## src/rtl/writeback_arbiter.sv

```systemverilog
// rtl/writeback_arbiter.sv - ALU/load writeback arbiter with ALU FIFO, x0 drop and same-rd load hazard stall
module writeback_arbiter #(
    parameter int DEPTH = 4
) (
    input  logic                     clk,
    input  logic                     reset,
    input  logic                     alu_valid,
    output logic                     alu_ready,
    input  logic [4:0]               alu_rd,
    input  logic [31:0]              alu_data,
    input  logic                     mem_valid,
    output logic                     mem_ready,
    input  logic [4:0]               mem_rd,
    input  logic [31:0]              mem_data,
    output logic                     reg_write,
    output logic [4:0]               write_reg,
    output logic [31:0]              write_data,
    output logic [$clog2(DEPTH):0]   pending
);

    localparam int AW = $clog2(DEPTH);
    localparam logic [AW:0]   DEPTH_CNT = (AW + 1)'(DEPTH);
    localparam logic [AW:0]   CNT_ONE   = (AW + 1)'(1);
    localparam logic [AW-1:0] PTR_ONE   = AW'(1);

    logic [4:0]       q_rd   [DEPTH];
    logic [31:0]      q_data [DEPTH];
    logic [DEPTH-1:0] q_vld;
    logic [AW-1:0]    rd_ptr;
    logic [AW-1:0]    wr_ptr;
    logic [AW:0]      count;

    logic full;
    logic empty;
    logic hazard;
    logic mem_acc;
    logic alu_acc;
    logic issue_mem;
    logic issue_head;
    logic issue_bypass;
    logic enq;
    logic deq;

    assign full  = (count == DEPTH_CNT);
    assign empty = (count == '0);

    // A load stalls while any queued ALU write targets the same non-zero rd,
    // so the older ALU value can never land after the newer load value.
    always_comb begin
        hazard = 1'b0;
        for (int i = 0; i < DEPTH; i++) begin
            if (q_vld[i] && (q_rd[i] == mem_rd)) begin
                hazard = 1'b1;
            end
        end
    end

    assign alu_ready = !reset && !full;
    assign mem_ready = !reset && !((mem_rd != 5'd0) && hazard);

    // Writes to x0 are accepted by the handshake but never enter the issue path.
    assign mem_acc      = mem_valid && mem_ready && (mem_rd != 5'd0);
    assign alu_acc      = alu_valid && alu_ready && (alu_rd != 5'd0);
    assign issue_mem    = mem_acc;
    assign issue_head   = !mem_acc && !empty;
    assign issue_bypass = !mem_acc && empty && alu_acc;
    assign enq          = alu_acc && !issue_bypass;
    assign deq          = issue_head;

    assign pending = count;

    // Queue bookkeeping and the registered register-file write port.
    always_ff @(posedge clk) begin
        if (reset) begin
            q_vld      <= '0;
            rd_ptr     <= '0;
            wr_ptr     <= '0;
            count      <= '0;
            reg_write  <= 1'b0;
            write_reg  <= 5'd0;
            write_data <= 32'd0;
        end else begin
            if (enq) begin
                q_rd[wr_ptr]   <= alu_rd;
                q_data[wr_ptr] <= alu_data;
                q_vld[wr_ptr]  <= 1'b1;
                wr_ptr         <= wr_ptr + PTR_ONE;
            end
            if (deq) begin
                q_vld[rd_ptr] <= 1'b0;
                rd_ptr        <= rd_ptr + PTR_ONE;
            end
            case ({enq, deq})
                2'b10:   count <= count + CNT_ONE;
                2'b01:   count <= count - CNT_ONE;
                default: count <= count;
            endcase

            reg_write <= issue_mem || issue_head || issue_bypass;
            if (issue_mem) begin
                write_reg  <= mem_rd;
                write_data <= mem_data;
            end else if (issue_head) begin
                write_reg  <= q_rd[rd_ptr];
                write_data <= q_data[rd_ptr];
            end else if (issue_bypass) begin
                write_reg  <= alu_rd;
                write_data <= alu_data;
            end
        end
    end

endmodule

```

## config.mk

```make
export PLATFORM = ihp-sg13g2
export DESIGN_NAME = writeback_arbiter
export DESIGN_NICKNAME = d
export VERILOG_FILES = /design/src/rtl/writeback_arbiter.sv
export SDC_FILE = /design/constraint.sdc
export NUM_CORES = 1
export LEC_CHECK = 0
export BUFFER_PORTS_ARGS = -buffer_cell sg13g2_buf_2
export CORE_ASPECT_RATIO = 0.75
export CORE_UTILIZATION = 50
export DETAILED_ROUTE_END_ITERATION = 7
export GPL_TIMING_DRIVEN = 0
export PLACE_DENSITY = 0.84
export SKIP_LAST_GASP = 1
export SLEW_MARGIN = 20
export SYNTH_ARGS = -nofsm -noshare
export SYNTH_HDL_FRONTEND = slang
export SYNTH_SLANG_ARGS = --single-unit
```

## constraint.sdc

```tcl
create_clock -name clk -period 3.2 [get_ports clk]
set_input_delay 0.8 -clock clk [delete_from_list [all_inputs] [get_ports clk]]
set_output_delay 0.8 -clock clk [all_outputs]
set_load 0.1 [all_outputs]
```

==> results.py, run 1 <==
metrics = {
    "status": {
        "outcome": "finished, violations left",
        "violations": "fanout limit",
    },
    "timing": {
        "slew_headroom_pct": 80.1,
        "grt_setup_unrepaired": "false",
        "period_share_pct": 86.7,
        "slew_violations": 0,
        "tightestPinTransition_ns": 0.498,
        "hold_violations": 0,
        "final-setup-viol-count": 0,
        "tns_ns": 0,
        "clock_skew_ns": 0.0165,
        "min_period_ns": 2.77,
        "fmax_mhz": 360,
        "fanout_violations": 1,
    },
    "pwr": {
        "p_sw_mw": 2.49,
        "leakage_nw": 998,
        "p_int_mw": 7.22,
        "comb_power_share_pct": 26.4,
        "clkPwrFrac_pct": 23.4,
        "seqPwrFrac_pct": 50.2,
        "p_per_area_mw_per_mm2": 427,
        "p_sw_share_pct": 25.6,
        "power_mw": 9.71,
        "ir_drop_mv": 6.65,
    },
    "global_routing": {
        "grt_usage_pct": 10.6,
        "grt_use_metal3_pct": 18.6,
        "grt_max_degree": 17,
        "metal2_usage_pct": 24.0,
        "grt_overflow": 0,
        "grt_pass1_wl_mm": 60.2,
        "grt_pass1_vias": 7623,
        "antenna_found_initial": 0,
        "metal4_usage_pct": 0.206,
        "busiest_layer": "Metal2",
    },
    "cts": {
        "cts.sinks": 199,
        "cts_buffers": 49,
        "hold_buffers": 0,
        "htree_levels": 5,
        "postCtsSetupBuffers": 0,
        "clkTransAtPathRegs_ns": 0.03,
        "cts_resized": 0,
        "cts_tree": "built",
        "clock_latency_ns": 0.39,
        "cts_root_buf": "buf_8",
        "cts_max_path_buffers": 3,
    },
    "setup_path": {
        "r2r_slack_ns": 0.69,
        "worstPathArrival_ns": 3.04,
        "worstSetupEndpointType": "register",
        "worstSetupStartpointType": "input port",
        "crit_required_ns": 3.46,
        "crit_fanout": 8,
        "path_class": "in -> reg",
    },
    "route": {
        "routed_wl_mm": 40.8,
        "vias": 7204,
        "firstDrtPassIters": 5,
        "viasPerCell": 5.95,
        "drc": 0,
        "wl_per_cell_um": 33.7,
        "drtAntennaViolNets": 0,
        "drtIter0Drc": 423,
    },
    "placed_design": {
        "dp_hpwl_mm": 31.7,
        "place.gp.congestion": 0.512,
        "portBuffers": 114,
    },
    "synth": {
        "synth_area_sq_mm": 0.0183,
        "synth_most_common_cell": "dfrbpq_1",
        "synthCells": 788,
        "synth_warnings": 1,
        "synth-seq-cells": 199,
        "syn_area_per_cell_sq_um": 23.3,
        "ys_top_cells_by_area": "dfrbpq_1 (53%), mux2_1 (17%), mux4_1 (7.7%)",
        "synth_top_area_share_pct": 53.1,
        "synth.largest_area_cell": "dfrbpq_1",
        "synth_flop_cell": "dfrbpq_1",
        "synth_seq_area_share_pct": 53.1,
        "yosysUniqueCellTypes": 30,
        "netlist_top_cells_count": "dfrbpq_1 (199), mux2_1 (168), inv_1 (47), nor2_1 (38), mux4_1 (37)",
    },
    "cells_and_area": {
        "fillers": 1661,
        "diodes": 0,
        "largest_register": "q_data",
        "nNetsFinal": 1283,
        "syn_to_final_growth_pct": 24.0,
        "drive_gt1_share_pct": 17.8,
        "largest_register_ffs": 128,
        "largestRegisters": "q_data (128), write_data (32), q_rd (20)",
    },
    "min_path": {
        "hp-class": "reg -> reg",
    },
    "floorplan": {
        "ios": 121,
        "tap_cells": 0,
        "start_util_pct": 51.1,
        "die_w_um": 256,
        "die-area_sq_mm": 0.0515,
        "rows": 43,
        "die_h_um": 201,
        "core_sq_mm": 0.0359,
    },
    "run": {
        "maxCapViolCount": 0,
    },
}
-- per-layer routing --
layer	wire length [um]	part of all wire, %
Metal3	19900	49
Metal4	1170	2.9
Metal2	19700	48
Metal5	104	0.25
-- through the flow --
step	cells	util [%]	setup WS (ns)	hold WS, ns	instance area [sq um]
global route	1210	63.4	0.307	0.304	22800
CTS	1210	63.4	0.451	0.292	22800
global placement	1100	58.0	0.549	0.277	20800
detailed placement	1154	59.1	0.0692	0.283	21200
finish	1210	63.4	0.426	0.289	22800
floorplan	986	-	0.498	0.283	19800
-- layout by cell type (no fill, tap or decap) --
cell	n
nor2b_1	2
xor2_1	20
nand3b_1	1
nor3_1	30
nand2_1	22
a22oi_1	4
mux2_1	168
nor2_1	38
or4_1	2
nand4_1	19
and3_1	3
nand3_1	6
or3_1	19
nor2_2	1
tiehi	199
mux4_1	37
buf_1	73
buf_4	7
dfrbpq_1	199
buf_2	136
a21oi_1	20
a221oi_1	24
buf_8	45
a21o_1	2
and2_1	17
nor4_1	6
nand2b_1	1
o21ai_1	29
buf_16	26
inv_1	54
-- area by class of cell --
type / instances / area (sq um) / share of cell area, %
flip-flops and latches: 199 / 9750 / 42.9
inverters: 47 / 256 / 1.12
tie cells: 199 / 1440 / 6.35
clock inverters: 7 / 38.1 / 0.167
plain buffers: 70 / 1180 / 5.17
multi-input cells: 471 / 7160 / 31.5
clock buffers: 49 / 1500 / 6.61
repair buffers: 168 / 1430 / 6.27
-- kinds of logic after synthesis --
logic type	after synthesis	share of synthesized area (%)
compound gates	79	4.70
simple gates	167	8.44
other cells	1	0.0396
xor+xnor	20	1.58
buf+inv	117	7.80
mux	205	24.3
flops	199	53.1
-- critical path, cell delays in order --
cell,delay [ns]
buf_2,0.11
or4_1,0.22
o21ai_1,0.29
or3_1,0.16
buf_4,0.11
nor3_1,0.04
o21ai_1,0.04
buf_2,0.13
buf_16,0.09
buf_1,0.31
buf_16,0.17
buf_1,0.32
mux2_1,0.24
-- path summary, 6_finish.rpt --
kind	start	end	cells past startpoint
worst max-delay path	alu_rd[2]	q_data[0][20]	13
worst min-delay path	write_data[1]	write_data[1]	2
worst max register to register	q_rd[0][3]	q_data[0][20]	12
worst min register to register	write_data[1]	write_data[1]	2
-- power by group through the flow --
stage	Clock, mW	Combinational (mW)	Sequential [mW]
after CTS	2.28	2.55	4.88
after global placement	0	2.41	4.87
after detailed placement	0	2.53	4.90
after global routing	2.39	2.71	4.94
after floorplan	0	1.46	5.27
final	2.28	2.56	4.88
No activity file was read; power rests on OpenSTA's default activity.
==> inputs of run 2 (changes only) <==
--- a/config.mk
+++ b/config.mk
@@ -5,12 +5,13 @@
 export SDC_FILE = /design/constraint.sdc
 export NUM_CORES = 1
 export LEC_CHECK = 0
-export BUFFER_PORTS_ARGS = -buffer_cell sg13g2_buf_2
+export BUFFER_PORTS_ARGS = -buffer_cell sg13g2_buf_4
 export CORE_ASPECT_RATIO = 0.75
 export CORE_UTILIZATION = 50
 export DETAILED_ROUTE_END_ITERATION = 7
 export GPL_TIMING_DRIVEN = 0
 export PLACE_DENSITY = 0.84
+export SKIP_CTS_REPAIR_TIMING = 1
 export SKIP_LAST_GASP = 1
 export SLEW_MARGIN = 20
 export SYNTH_ARGS = -nofsm -noshare
==> results.py, run 2 (synthesis gave the netlist of run 1 again) <==
metrics = {
    "setup_path": {
        "worstPathArrival_ns": 3.05,
        "path_class": "in -> reg",
        "r2r_slack_ns": 0.78,
        "cpPeakStageDelay_ns": 0.32,
        "crit_required_ns": 3.46,
        "worstSetupEndpointType": "register",
        "crit_fanout": 8,
        "slowest_stage": "buf_1",
        "worstSetupStartpointType": "input port",
        "path_cells": "buf_4, or4_1, o21ai_1, or3_1, buf_4, nor3_1, o21ai_1, buf_2, buf_16, buf_1, buf_16, buf_1, mux2_1",
    },
    "cts": {
        "htree_levels": 5,
        "clkTransAtPathRegs_ns": 0.03,
        "clock_latency_ns": 0.38,
        "cts.sinks": 199,
        "cts_buffers": 49,
        "cts_root_buf": "buf_8",
        "cts_max_path_buffers": 3,
        "cts_tree": "built",
    },
    "cells_and_area": {
        "drive_gt1_share_pct": 17.8,
        "diodes": 0,
        "largest_register": "q_data",
        "syn_to_final_growth_pct": 27.4,
        "fillers": 1606,
        "largestRegisters": "q_data (128), write_data (32), q_rd (20)",
        "nNetsFinal": 1283,
        "layoutNonFillerInstCount": 1210,
        "mostFrequentLayoutCells": "dfrbpq_1 (199), tiehi (199), mux2_1 (168), buf_4 (121), buf_1 (73)",
        "largest_register_ffs": 128,
    },
    "floorplan": {
        "tap_cells": 0,
        "die_w_um": 256,
        "rows": 43,
        "die-area_sq_mm": 0.0515,
        "die_h_um": 201,
        "core_sq_mm": 0.0359,
        "ios": 121,
        "start_util_pct": 51.1,
    },
    "timing": {
        "fmax_mhz": 358,
        "tightestPinTransition_ns": 0.500,
        "grt_setup_unrepaired": "false",
        "period_share_pct": 87.4,
        "min_period_ns": 2.80,
        "slew_violations": 0,
        "fanout_violations": 1,
        "hold_violations": 0,
        "clock_skew_ns": 0.00686,
        "slew_headroom_pct": 80.0,
        "tns_ns": 0,
        "final-setup-viol-count": 0,
    },
    "route": {
        "drc": 0,
        "drtIter0Drc": 442,
        "wl_per_cell_um": 33.9,
        "wl_metal3_mm": 19.6,
        "wl_metal4_mm": 1.58,
        "routed_wl_mm": 41.0,
        "vias": 7229,
        "metal2_length_mm": 19.6,
        "viasPerCell": 5.97,
        "drtAntennaViolNets": 0,
        "firstDrtPassIters": 5,
    },
    "placed_design": {
        "place.gp.congestion": 0.508,
        "portBuffers": 114,
        "dpl.cell_count": 1154,
        "dp_hpwl_mm": 32.1,
    },
    "global_routing": {
        "grt_pass1_wl_mm": 60.6,
        "grt_overflow": 0,
        "grt_pass1_vias": 7702,
        "grt_usage_pct": 10.7,
        "grt_max_degree": 17,
        "antenna_found_initial": 0,
    },
    "pwr": {
        "power_mw": 9.81,
        "leakage_nw": 976,
        "p_per_area_mw_per_mm2": 420,
        "ir_drop_mv": 3.88,
    },
    "status": {
        "outcome": "finished, violations left",
        "violations": "fanout limit",
    },
    "min_path": {
        "hp-class": "reg -> reg",
    },
    "run": {
        "maxCapViolCount": 0,
    },
}
## run 2: critical path: cells and delay by family
family,cells,cell delay [ns]
buffers and inverters,7,1.23
AND/OR/NAND/NOR,3,0.41
multiplexers,1,0.25
AO/OA/AOI/OAI,2,0.35
## run 2: metrics by stage
| step | setup slack (ns) | hold WS (ns) | util (%) | cell area (sq um) |
|---|---|---|---|---|
| final | 0.404 | 0.295 | 65.1 | 23400 |
| after global routing | 0.306 | 0.313 | 65.1 | 23400 |
| after CTS | 0.413 | 0.297 | 65.1 | 23400 |
| after detailed placement | 0.0600 | 0.287 | 60.8 | 21800 |
| after global placement | 0.617 | 0.281 | 59.7 | 21400 |
| after floorplan | 0.498 | 0.283 | - | 19800 |
## run 2: report_power, final
group | internal (mW) | total [mW] | switching [mW]
sequential | 4.55 | 4.88 | 0.328
clock | 1.49 | 2.27 | 0.779
combinational | 1.27 | 2.66 | 1.39
## run 2: cell type report
class	instances	area [sq um]	share of cell area (%)
Sequential cell	199	9750	41.7
Multi-Input combinational cell	471	7160	30.6
Timing Repair Buffer	168	2050	8.76
Clock buffer	49	1500	6.44
Tie cell	199	1440	6.18
Buffer	70	1180	5.03
Inverter	47	256	1.09
Clock inverter	7	38.1	0.163
## run 2: path summary, 6_finish.rpt
kind,startpoint,end,cells after the start
hold / removal,write_data[1],write_data[1],2
setup / recovery,alu_rd[3],q_data[0][26],13
hold reg to reg,write_data[1],write_data[1],2
setup reg to reg,q_rd[3][1],q_data[0][26],12
## run 2: layer usage
metal | vias up | track usage (%) | share of wire [%]
Metal1 | 3685 | - | -
Metal2 | 3288 | 24.2 | 48
Metal3 | 245 | 18.5 | 48
Metal4 | 11 | 0.275 | 3.9
Metal5 | - | 0.195 | 0.50
